**src/rtl/rc4_prga_decrypt.sv**
```systemverilog
// RC4 keystream generator: walks the shuffled S RAM, XORs each keystream byte with
// the encrypted ROM, writes plaintext to the decrypt RAM and aborts on a non [a-z ] byte.
module rc4_prga_decrypt #(
  parameter int MSG_LEN = 32
) (
  input  logic       clk,
  input  logic       reset_n,
  input  logic       start,
  input  logic [7:0] s_q,
  output logic [7:0] s_address,
  output logic [7:0] s_data,
  output logic       s_wren,
  input  logic [7:0] enc_q,
  output logic [4:0] enc_address,
  output logic [4:0] dec_address,
  output logic [7:0] dec_data,
  output logic       dec_wren,
  output logic       finish,
  output logic       key_valid
);

  localparam logic [4:0] LAST_K = 5'(MSG_LEN - 1);

  typedef enum logic [3:0] {
    IDLE    = 4'd0,
    INC_I   = 4'd1,
    WAIT_SI = 4'd2,
    READ_SI = 4'd3,
    WAIT_SJ = 4'd4,
    READ_SJ = 4'd5,
    WR_SI   = 4'd6,
    WR_SJ   = 4'd7,
    ADDR_F  = 4'd8,
    WAIT_F  = 4'd9,
    READ_F  = 4'd10,
    WR_DEC  = 4'd11,
    CHECK   = 4'd12,
    DONE    = 4'd13
  } state_t;

  state_t     state_r;
  state_t     next_state_s;
  logic [7:0] i_r;
  logic [7:0] j_r;
  logic [7:0] si_r;
  logic [7:0] sj_r;
  logic [7:0] f_r;
  logic [7:0] ek_r;
  logic [4:0] k_r;
  logic       dec_ok_s;

  function automatic logic is_text_byte(input logic [7:0] b);
    return ((b >= 8'h61) && (b <= 8'h7A)) || (b == 8'h20);
  endfunction

  assign dec_ok_s = is_text_byte(dec_data);

  // State register
  always_ff @(posedge clk or negedge reset_n) begin
    if (!reset_n) begin
      state_r <= IDLE;
    end else begin
      state_r <= next_state_s;
    end
  end

  // Next-state logic: one cycle per state, every read has one wait state
  always_comb begin
    next_state_s = state_r;
    case (state_r)
      IDLE: begin
        if (start) begin
          next_state_s = INC_I;
        end else begin
          next_state_s = IDLE;
        end
      end
      INC_I:   next_state_s = WAIT_SI;
      WAIT_SI: next_state_s = READ_SI;
      READ_SI: next_state_s = WAIT_SJ;
      WAIT_SJ: next_state_s = READ_SJ;
      READ_SJ: next_state_s = WR_SI;
      WR_SI:   next_state_s = WR_SJ;
      WR_SJ:   next_state_s = ADDR_F;
      ADDR_F:  next_state_s = WAIT_F;
      WAIT_F:  next_state_s = READ_F;
      READ_F:  next_state_s = WR_DEC;
      WR_DEC:  next_state_s = CHECK;
      CHECK: begin
        if (dec_ok_s && (k_r != LAST_K)) begin
          next_state_s = INC_I;
        end else begin
          next_state_s = DONE;
        end
      end
      DONE:    next_state_s = IDLE;
      default: next_state_s = IDLE;
    endcase
  end

  // Datapath and registered outputs, updated on the edge entering each state
  always_ff @(posedge clk or negedge reset_n) begin
    if (!reset_n) begin
      i_r         <= 8'd0;
      j_r         <= 8'd0;
      k_r         <= 5'd0;
      si_r        <= 8'd0;
      sj_r        <= 8'd0;
      f_r         <= 8'd0;
      ek_r        <= 8'd0;
      s_address   <= 8'd0;
      s_data      <= 8'd0;
      s_wren      <= 1'b0;
      enc_address <= 5'd0;
      dec_address <= 5'd0;
      dec_data    <= 8'd0;
      dec_wren    <= 1'b0;
      finish      <= 1'b0;
      key_valid   <= 1'b0;
    end else begin
      case (next_state_s)
        IDLE: begin
          s_address   <= 8'd0;
          s_data      <= 8'd0;
          s_wren      <= 1'b0;
          enc_address <= 5'd0;
          dec_address <= 5'd0;
          dec_data    <= 8'd0;
          dec_wren    <= 1'b0;
          finish      <= 1'b0;
        end
        INC_I: begin
          if (state_r == IDLE) begin
            // fresh run: i starts at 0, so the first index is 1
            i_r       <= 8'd1;
            j_r       <= 8'd0;
            k_r       <= 5'd0;
            key_valid <= 1'b0;
            s_address <= 8'd1;
          end else begin
            i_r       <= i_r + 8'd1;
            k_r       <= k_r + 5'd1;
            s_address <= i_r + 8'd1;
          end
        end
        READ_SI: begin
          si_r      <= s_q;
          j_r       <= j_r + s_q;
          s_address <= j_r + s_q;
        end
        READ_SJ: sj_r <= s_q;
        WR_SI: begin
          s_address <= i_r;
          s_data    <= sj_r;
          s_wren    <= 1'b1;
        end
        WR_SJ: begin
          s_address <= j_r;
          s_data    <= si_r;
          s_wren    <= 1'b1;
        end
        ADDR_F: begin
          s_wren      <= 1'b0;
          s_address   <= si_r + sj_r;
          enc_address <= k_r;
        end
        READ_F: begin
          f_r  <= s_q;
          ek_r <= enc_q;
        end
        WR_DEC: begin
          dec_address <= k_r;
          dec_data    <= f_r ^ ek_r;
          dec_wren    <= 1'b1;
        end
        CHECK: dec_wren <= 1'b0;
        DONE: begin
          // DONE is reached only on an invalid byte or after the last valid one
          key_valid   <= dec_ok_s;
          finish      <= 1'b1;
          s_address   <= 8'd0;
          s_data      <= 8'd0;
          s_wren      <= 1'b0;
          enc_address <= 5'd0;
          dec_address <= 5'd0;
          dec_data    <= 8'd0;
          dec_wren    <= 1'b0;
        end
        WAIT_SI, WAIT_SJ, WAIT_F: begin
        end
        default: begin
        end
      endcase
    end
  end

endmodule

```
**config.mk**
```make
export PLATFORM = asap7
export DESIGN_NAME = rc4_prga_decrypt
export DESIGN_NICKNAME = d
export VERILOG_FILES = /design/src/rtl/rc4_prga_decrypt.sv
export SDC_FILE = /design/constraint.sdc
export NUM_CORES = 1
export LEC_CHECK = 0
export BUFFER_PORTS_ARGS = -buffer_cell BUFx2_ASAP7_75t_R
export CORE_ASPECT_RATIO = 0.7
export CORE_MARGIN = 2.5
export CORE_UTILIZATION = 30
export CORNER = BC
export CTS_CLUSTER_DIAMETER = 50
export DETAILED_ROUTE_END_ITERATION = 6
export PLACE_DENSITY_LB_ADDON = 0.12
export SYNTH_ARGS = -nofsm -noshare
export SYNTH_HDL_FRONTEND = slang
export SYNTH_SLANG_ARGS = --single-unit
```
**constraint.sdc**
```tcl
# times in ps, capacitances in fF
create_clock -name clk -period 740 [get_ports clk]
set_input_delay 148 -clock clk [delete_from_list [all_inputs] [get_ports clk]]
set_output_delay 148 -clock clk [all_outputs]
set_load 0.5 [all_outputs]
```
; After elaboration in Yosys (flattened, before gate mapping)
; Cells that the tools add are included.
[totals]
regBits = 95
latchBits = 0
ramBits = 0
rom_bits = 0
input_bits = 19
output_inout_bits = 38
wordCells = 86
mem_count = 0
[classes]
n_addsub = 4
mul = 0
n_div = 0
n_lt_le_gt_ge = 2
n_eq_ne = 25
shifts = 0
mux = 17
n_bitwise = 1
n_reduce_logical = 20
[op_table]
columns = cell, n
row1 = one-hot mux 4 bit (13 select lines), 1
row2 = one-hot mux 8 bit (6 select lines), 1
row3 = "== test 4 bit, second input constant", 10
row4 = one-hot mux 8 bit (2 select lines), 2
row5 = "== test 4 x 3 -> 1 bit, second input constant", 7
row6 = one-hot mux 8 bit (3 select lines), 1
row7 = one-hot mux 5 bit (2 select lines), 2
row8 = adder 8 bit, 2
row9 = two-way mux 8 bit, 2
row10 = nonzero test 2 bit, 7
row11 = "== test 4 x 2 -> 1 bit, second input constant", 3
row12 = "adder 8 x 1 -> 8 bit, second input constant", 1
row13 = "== test 4 x 1 -> 1 bit, second input constant", 2
row14 = "== test 8 x 6 -> 1 bit, second input constant", 1
row15 = ">= comparator 8 x 7 -> 1 bit, second input constant", 1
row16 = "less-or-equal comparator 8 x 7 -> 1 bit, second input constant", 1
row17 = logical NOT 4 bit, 2
row18 = one-hot mux 1 bit (2 select lines), 4
row19 = bitwise XOR 8 bit, 1
row20 = nonzero test 6 bit, 1
row21 = OR reduction 3 bit, 2
row22 = "adder 5 x 1 -> 5 bit, second input constant", 1
row23 = two-way mux 5 bit, 1
row24 = "inequality test 5 bit, second input constant", 1
row25 = other kinds (8), 12

; Logic depth before layout (Yosys ltp)
; Gate-level depths: netlist of the first run.
[logic_depth]
depth_word = 9
depth_mapped = 16
mapped_depth_nobuf = 16

; Worst setup path after synthesis of the first run
; OpenSTA, ideal clock, no wires.
[synth_timing]
path_kind = input-to-reg
from = input s_q[0]
to = register s_address[7]
setup_time_ps = 5.2
t_arrival_ps = 412.0
t_required_ps = 734.8
setup_slack_ps = 322.8
cell_stages = 15
path_buffers = 0
path_cell_list = NAND2x1 -> FAx1 -> INVx1 -> FAx1 -> MAJx2 -> MAJx2 -> FAx1 -> FAx1 -> XOR2x2 -> XNOR2x2 -> NAND2x1 -> INVx1 -> AO221x1 -> AO21x1 -> OA21x2
[synth_via]
elab_chain_len = 2
[synth_lines]
columns = item, line_no
row1 = "start, declared", 9  ; input logic [7:0] s_q,
row2 = adder 8 bit, 149  ; s_address <= j_r + s_q;
row3 = one-hot mux 8 bit (6 select lines), 121  ; case (next_state_s)
row4 = "end signal, assigned", 149
row5 = "end signal, assigned", 153  ; s_address <= i_r;
row6 = "end signal, assigned", 158  ; s_address <= j_r;
row7 = "end, declared", 10  ; output logic [7:0] s_address,
; No other way between the ends.
; A chain may end at the register's enable or synchronous reset.

; Final worst setup path of the first run
; Same ends and word-level chain as after synthesis.

==> results of run 1 <==
metrics by stage:
step	utilization, %	area, sq um
CTS	35.7	84.6
floorplan	-	77.9
global route	35.7	84.6
detailed placement	34.9	82.8
finish	35.7	84.6
global placement	34.9	82.8
path summary, 6_finish.rpt:
path | startpoint | endpoint | slack, ps
min reg2reg | s_wren | s_wren | 39
max | s_q[0] | s_address[7] | 343
min | s_wren | s_wren | 39
min in group asynchronous | reset_n | i_r[2] | 129
max in group asynchronous | reset_n | dec_data[4] | 495
max reg2reg | j_r[0] | s_address[7] | 393
final cells by class:
class	count	share of cell area [%]
flip-flops and latches	95	42.6
clock buffers	13	1.86
clock inverters	2	0.190
repair buffers	57	4.93
well taps	94	3.24
inverters	88	4.57
multi-input cells	282	37.7
tie cells	95	4.91
power groups by stage:
stage          Sequential, mW  Combinational, mW  Clock, mW
2_1_floorplan           0.313              0.434          0
6_report                0.336              0.477      0.119
4_1_cts                 0.336              0.481      0.122
3_5_place_dp            0.341              0.479          0
3_3_place_gp            0.340              0.477          0
5_1_grt                 0.341              0.503      0.127
cell usage after synthesis, drive strengths merged (11+ instances only):
library cell | count | area (sq um)
INV | 88 | 3.86
OR3 | 12 | 1.05
NOR2 | 31 | 2.71
AND2 | 22 | 2.04
OAI22 | 22 | 3.21
XNOR2 | 20 | 3.21
DFFASRHQN | 95 | 36.0
AO21 | 56 | 4.91
NAND2 | 23 | 2.01
BUF | 22 | 2.03
OAI21 | 11 | 1.28
state kept, by name, summed over array words and instances (netlist names):
signal	flops
dec_data	8
ek_r	8
f_r	8
i_r	8
j_r	8
s_address	8
s_data	8
si_r	8
sj_r	8
dec_address	5
enc_address	5
k_r	5
state_r	4
dec_wren	1
finish	1
key_valid	1
s_wren	1
cell families (layout without fill, tap and decap cells):
| family | Yosys count | in the layout | share of synthesized area, % |
|---|---|---|---|
| XOR/XNOR | 22 | 22 | 4.78 |
| adder cells (fa/ha/maj) | 14 | 14 | 3.48 |
| buffers and inverters | 110 | 160 | 7.98 |
| AND/OR/NAND/NOR | 115 | 115 | 14.3 |
| AO/OA/AOI/OAI | 131 | 131 | 20.6 |
| flip-flops | 95 | 95 | 48.8 |
| other | 1 | 95 | 0.0592 |
metal layers:
layer  wire (um)  share of wire, %  track usage, %
M4           155               8.5            1.97
M6             0                 0               0
M7             0                 0               0
M5            50               2.8            1.25
M3           771                42            8.56
M2           840                46            13.3
layout by cell type, fill, tap and decap left out, types with 2 or more instances in the layout:
cell type	n
AND2x2	20
OR2x2	8
XOR2x2	2
AND4x1	3
OAI22x1	22
AND3x1	9
TIEHIx1	95
DFFASRHQNx1	95
MAJx2	4
AO21x1	55
OR4x1	3
INVx1	87
BUFx8	2
NOR2x1	31
NAND2x1	23
AO32x1	7
AOI21x1	5
XNOR2x2	20
AO221x1	4
AO22x1	4
BUFx4	9
OAI21x1	11
OA211x2	4
AND2x4	2
OR3x1	12
BUFx2	57
OA21x2	4
FAx1	10
AO222x2	9
OA222x2	4
==> flow_summary.toml, run 1 <==
[final_layout]
drive_gt1_share_pct = 24.4
diodes = 0
instances_no_fill = 726
multiInputGateArea_sq_um = 31.9
syn_to_final_growth_pct = 14.5
fin_nets = 657
fill_cells = 1190
seqCellArea_sq_um = 36.0

[clock_tree]
ctsHoldBuffers = 0
clock_latency_ps = 50
cts.sinks = 95
ctsLongestPathBuffers = 2
h-tree-depth = 3
cts_tree = "built"
root_buffer = "BUFx4"
numCtsBuffers = 9
clk_pin_slew_worst_paths_ps = 23
cts_resized = 0
cts_setup_buffers = 0

[grt]
grt_pass1_vias = 4433
grt_pass1_wl_um = 2690
grt_remaining_overflow = 0
grt.total_usage_pct = 5.10
grt_max_degree = 60

[power]
power_density_nw_per_um2 = 11000
power_frac_comb_pct = 51.2
switching_share_pct = 41.7
power.internal_mw = 0.543
clkPwrFrac_pct = 12.8
vdd.ir_drop.worst_uv = 2020
finalPower_mw = 0.931
power_switching_mw = 0.389
p_leak_nw = 38.9
p_seq_share_pct = 36.0

[critical_path]
reg2reg_depth = 16
critical_path_arrival_ps = 444
cp_max_fo = 5
cp.required_ps = 786
worst-path-stages = 16
start_kind = "input port"
max_stage_delay_ps = 29
path_class = "input port to flop"
cp_cell_sequence = "BUFx2 -> NAND2x1 -> FAx1 -> INVx1 -> FAx1 -> MAJx2 -> MAJx2 -> FAx1 -> FAx1 -> XOR2x2 -> XNOR2x2 -> NAND2x1 -> INVx1 -> AO221x1 -> AO21x1 -> OA21x2"
crit_path_frequent_cell = "FAx1"
cpLargestDelayFamily = "adder cells"
crit_slowest_cell = "MAJx2"
cp-end-kind = "flop"
path_buf_inv = 3

[synthesis]
synth_cell_type_count = 39
ys_ff_latch = 95
ys_async_sr_fraction_pct = 100
ys.flop_type = "DFFASRHQNx1"
yosysWarnings = 1
netlist_area_sq_um = 73.8
syn_inst = 488
syn_avg_cell_area_sq_um = 0.151
yosysSeqAreaShare_pct = 48.8

[drt]
ant_nets = 0
drt_first_pass_iters = 4
drt_iter0_drc = 132
wl_per_cell_um = 2.50
vias = 5076
drc = 0
via_per_inst = 6.99
wl_um = 1820

[placed_design]
port_buffers = 56
hpwlAfterDp_um = 1360
placed_cells = 711
gp_congestion = 0.555
preCtsSetupSlack_ps = 290

[floorplan]
rows = 47
die_w_um = 23.8
start_util_pct = 31.1
dieHeight_um = 18.1
dieArea_sq_um = 430
core_sq_um = 237
ios = 57

[sta]
slew_headroom_pct = 24.8
finalMaxSlewViolations = 0
min_period_ps = 397
fin_crit_sh_pct = 53.7
setup_tns_ps = 0
setup_viol = 0
hold_ws_ps = 38.7
hold_viol = 0
worstMarginPinSlew_ps = 241
fmax_ghz = 2.52
rsz0062_at_grt = "no"
layout_setup_ws_ps = 343
skew_ps = 3.27

[status]
outcome = "finished clean"

[worst_hold_path]
hold_depth = 1
hp-class = "flop to flop"

[flow_run]
cap_violations = 0
Power figures use the tool's default switching activity.
==> inputs of run 2 (changes only) <==
==> constraint.sdc (replaced) <==
# times in ps, capacitances in fF
create_clock -name clk -period 403 [get_ports clk]
set_input_delay 80.6 -clock clk [delete_from_list [all_inputs] [get_ports clk]]
set_output_delay 80.6 -clock clk [all_outputs]
set_load 0.5 [all_outputs]
==> run 2 against run 1 <==
Compared with the run above: clock power up 71%; die area is the same; power is 82% higher; wire length is 1.1% lower; global-route usage hardly changed; final cell count is 0.28% higher; non-clock buffer count is 2 higher; register-to-register slack got worse by 340 ps; sequential power increased by 83%; largest cell class unchanged; largest power group unchanged; highest routed layer unchanged.
==> flow_summary.toml, run 2 (synthesis results as in run 1) <==
[status]
outcome = "finished clean"

[worst_hold_path]
hp-class = "input port to asynchronous set/reset pin"

[critical_path]
path_class = "flop to flop"
cp-end-kind = "flop"
cp_max_fo = 4
r2r_end = "s_address[7]"
timing.rr.start = "j_r[0]"
critical_path_arrival_ps = 394
r2r_slack_ps = 57
reg2reg_depth = 16
start_kind = "flop"
cp.required_ps = 451

[floorplan]
start_util_pct = 31.1
rows = 47
die_w_um = 23.8
core_sq_um = 237
dieArea_sq_um = 430
ios = 57
dieHeight_um = 18.1

[power]
power_density_nw_per_um2 = 20000
vdd.ir_drop.worst_uv = 3770
finalPower_mw = 1.69
p_leak_nw = 39.0

[clock_tree]
cts_tree = "built"
cts_resized = 0
cts.sinks = 95
ctsHoldBuffers = 0
numCtsBuffers = 9
cts_setup_buffers = 0
root_buffer = "BUFx4"
ctsLongestPathBuffers = 2
h-tree-depth = 3
clock_latency_ps = 51
clk_pin_slew_worst_paths_ps = 20

[placed_design]
gp_congestion = 0.546
port_buffers = 56
placed_area_sq_um = 83.1
hpwlAfterDp_um = 1370

[drt]
vias = 5078
wl_um = 1800
wl_per_cell_um = 2.47
drt_first_pass_iters = 4
via_per_inst = 6.98
drt_iter0_drc = 81
ant_nets = 0
drc = 0

[sta]
fmax_ghz = 2.89
worstMarginPinSlew_ps = 130
finalMaxSlewViolations = 0
min_period_ps = 346
skew_ps = 3.97
setup_tns_ps = 0
hold_viol = 0
setup_viol = 0
fin_crit_sh_pct = 85.8
rsz0062_at_grt = "no"
slew_headroom_pct = 59.5

[flow_run]
cap_violations = 0

[grt]
grt_max_degree = 40
grt_remaining_overflow = 0
grt_pass1_vias = 4465
grt_pass1_wl_um = 2670
grt.total_usage_pct = 5.07

[final_layout]
diodes = 0
drive_gt1_share_pct = 24.6
fin_nets = 659
mostFrequentLayoutCells = "DFFASRHQNx1, TIEHIx1, INVx1, BUFx2, AO21x1"
stdcell_area_sq_um = 84.6
syn_to_final_growth_pct = 14.6
fill_cells = 1166
## run 2: through the flow
stage          hold slack (ps)  setup slack (ps)  utilization, %  instances
2_1_floorplan             37.0              53.1               -        582
3_3_place_gp              38.3              22.4            35.0        713
3_5_place_dp              38.8              20.8            35.0        713
4_1_cts                   37.9              54.8            35.7        728
5_1_grt                   35.9              43.3            35.7        728
6_report                  38.3              57.1            35.7        728
## run 2: layer usage
metal	wire length, um	share of wire [%]	global-route usage [%]	up-vias
M1	-	-	-	1789
M2	850	47	13.3	2983
M3	742	41	8.27	255
M4	144	8.0	2.12	51
M5	60	3.3	1.33	0
M6	0	0	0	0
M7	0	0	0	-
## run 2: final cells by class
| type | count | area [sq um] | share of cell area (%) |
|---|---|---|---|
| Sequential cell | 95 | 36.0 | 42.6 |
| Multi-Input combinational cell | 282 | 31.9 | 37.7 |
| Timing Repair Buffer | 59 | 4.40 | 5.20 |
| Tie cell | 95 | 4.16 | 4.91 |
| Inverter | 88 | 3.86 | 4.57 |
| Tap cell | 94 | 2.74 | 3.24 |
| Clock buffer | 10 | 1.15 | 1.36 |
| Clock inverter | 5 | 0.394 | 0.465 |
## run 2: report_power, final
group / internal, mW / switching, mW
Sequential: 0.471 / 0.143
Combinational: 0.428 / 0.448
Clock: 0.0773 / 0.127
Total: 0.976 / 0.717
## run 2: worst max-delay path: stages, from the launching register on
cell,delay (ps)
DFFASRHQNx1,52
INVx1,10
NAND2x1,13
FAx1,14
INVx1,13
FAx1,21
MAJx2,28
MAJx2,21
FAx1,20
FAx1,21
XOR2x2,28
XNOR2x2,25
NAND2x1,11
INVx1,8
AO221x1,23
AO21x1,16
OA21x2,16
## run 2: worst max-delay path by stage
stage	start	end	depth (start not counted)	slack, ps
3_5_place_dp	s_q[0]	s_address[7]	16	21
5_1_grt	j_r[0]	s_address[7]	16	43
2_1_floorplan	s_q[0]	s_address[7]	15	53
6_report	j_r[0]	s_address[7]	16	57
4_1_cts	j_r[0]	s_address[7]	16	55
3_3_place_gp	s_q[0]	s_address[7]	16	22
==> inputs of run 3 (changes only) <==
--- a/config.mk
+++ b/config.mk
@@ -8,7 +8,7 @@
 export BUFFER_PORTS_ARGS = -buffer_cell BUFx2_ASAP7_75t_R
 export CORE_ASPECT_RATIO = 0.7
 export CORE_MARGIN = 2.5
-export CORE_UTILIZATION = 30
+export CORE_UTILIZATION = 55
 export CORNER = BC
 export CTS_CLUSTER_DIAMETER = 50
 export DETAILED_ROUTE_END_ITERATION = 6
==> run 3 against run 2 <==
Compared with the run above: global-route usage grew 1.8 points; flip-flop and latch count is the same; core utilization grew 29 points.
==> flow_summary.toml, run 3 (synthesis results as in run 1) <==
[floorplan]
start_util_pct = 56.7
die_w_um = 18.8
rows = 35
core_sq_um = 130
dieHeight_um = 14.7
dieArea_sq_um = 277
ios = 57

[critical_path]
path_class = "flop to flop"
r2r_slack_ps = 55
critical_path_arrival_ps = 393
cp-end-kind = "flop"
timing.rr.start = "j_r[0]"
cp.required_ps = 448
r2r_end = "s_address[7]"
cp_max_fo = 4
reg2reg_depth = 16
start_kind = "flop"

[grt]
m2_usage_pct = 16.7
busiest_layer = "M2"
m3_usage_pct = 12.6
grt_pass1_vias = 4541
use_m4_pct = 2.65
grt_max_degree = 51
grt_pass1_wl_um = 2460
grt.total_usage_pct = 6.82
grt_remaining_overflow = 0

[power]
vdd.ir_drop.worst_uv = 5770
finalPower_mw = 1.71
power_density_nw_per_um2 = 20300
p_leak_nw = 39.3

[clock_tree]
clock_latency_ps = 50
ctsLongestPathBuffers = 2
h-tree-depth = 3
root_buffer = "BUFx4"
clk_pin_slew_worst_paths_ps = 22
cts_tree = "built"
cts_setup_buffers = 0
cts.sinks = 95
cts_resized = 0
numCtsBuffers = 9
ctsHoldBuffers = 0

[sta]
hold_viol = 0
setup_viol = 0
slew_headroom_pct = 45.1
finalMaxSlewViolations = 0
skew_ps = 4.03
fmax_ghz = 2.87
rsz0062_at_grt = "no"
min_period_ps = 348
fin_crit_sh_pct = 86.4
worstMarginPinSlew_ps = 176
setup_tns_ps = 0
hold_ws_ps = 39.1

[final_layout]
fill_cells = 705
drive_gt1_share_pct = 24.6
instances_no_fill = 704
multiInputGateArea_sq_um = 31.9
diodes = 0
fin_util_pct = 64.7
fin_nets = 658
mostFrequentLayoutCells = "DFFASRHQNx1, TIEHIx1, INVx1, BUFx2, AO21x1"
syn_to_final_growth_pct = 14.0
seqCellArea_sq_um = 36.0

[flow_run]
cap_violations = 0

[worst_hold_path]
hold_start = "dec_address[3]"
hp-class = "flop to flop"
hold_depth = 1
worstHoldEndpoint = "dec_address[3]"

[drt]
drt_iter0_drc = 141
wl_per_cell_um = 2.22
drc = 0
via_per_inst = 7.20
vias = 5067
drt_first_pass_iters = 4
wl_um = 1560
ant_nets = 0

[status]
outcome = "finished clean"

[placed_design]
gp_congestion = 0.599
port_buffers = 56
hpwlAfterDp_um = 1180
placed_cells = 688
run 3: cell count changes in the layout (fill, tap and decap cells not counted), sizes merged:
cell  change
BUF       +2
INV       -2
run 3: power by group:
group          leakage [nW]  internal [mW]  switching (mW)
logic                  27.6          0.427           0.440
registers              10.2          0.471           0.142
clock network          1.53          0.106           0.122
total                  39.3           1.00           0.704
run 3: layout make-up:
class                   count  area share, %
repair buffers             58           5.13
multi-input cells         282           37.9
flip-flops and latches     95           42.8
clock buffers              13           1.94
clock inverters             3          0.312
tie cells                  95           4.94
inverters                  88           4.59
well taps                  70           2.43
run 3: stage by stage:
stage | instance area [sq um] | setup slack [ps]
global route | 84.2 | 43.6
floorplan | 77.9 | 53.1
global placement | 82.3 | 25.7
CTS | 84.2 | 57.1
finish | 84.2 | 55.0
detailed placement | 82.3 | 23.8
run 3: layer usage:
| metal | wire (um) | share of wire [%] |
|---|---|---|
| M2 | 608 | 39 |
| M3 | 707 | 45 |
| M4 | 204 | 13 |
| M5 | 42 | 2.7 |
| M6 | 0 | 0 |
| M7 | 0 | 0 |
run 3: worst max-delay path by stage:
stage	slack (ps)	cells past startpoint	startpoint	to
floorplan	53	15	s_q[0]	s_address[7]
global placement	26	16	s_q[0]	s_address[7]
detailed placement	24	16	s_q[0]	s_address[7]
CTS	57	16	j_r[0]	s_address[7]
global route	44	16	j_r[0]	s_address[7]
finish	55	16	j_r[0]	s_address[7]
run 3: worst max-delay path, cell delays in order, from the launching register on:
cell and delay, ps:
DFFASRHQNx1 52, INVx1 10, NAND2x1 13, FAx1 14, INVx1 14, FAx1 21
MAJx2 28, MAJx2 21, FAx1 20, FAx1 20, XOR2x2 28, XNOR2x2 25
NAND2x1 12, INVx1 8, AO221x1 23, AO21x1 16, OA21x2 17
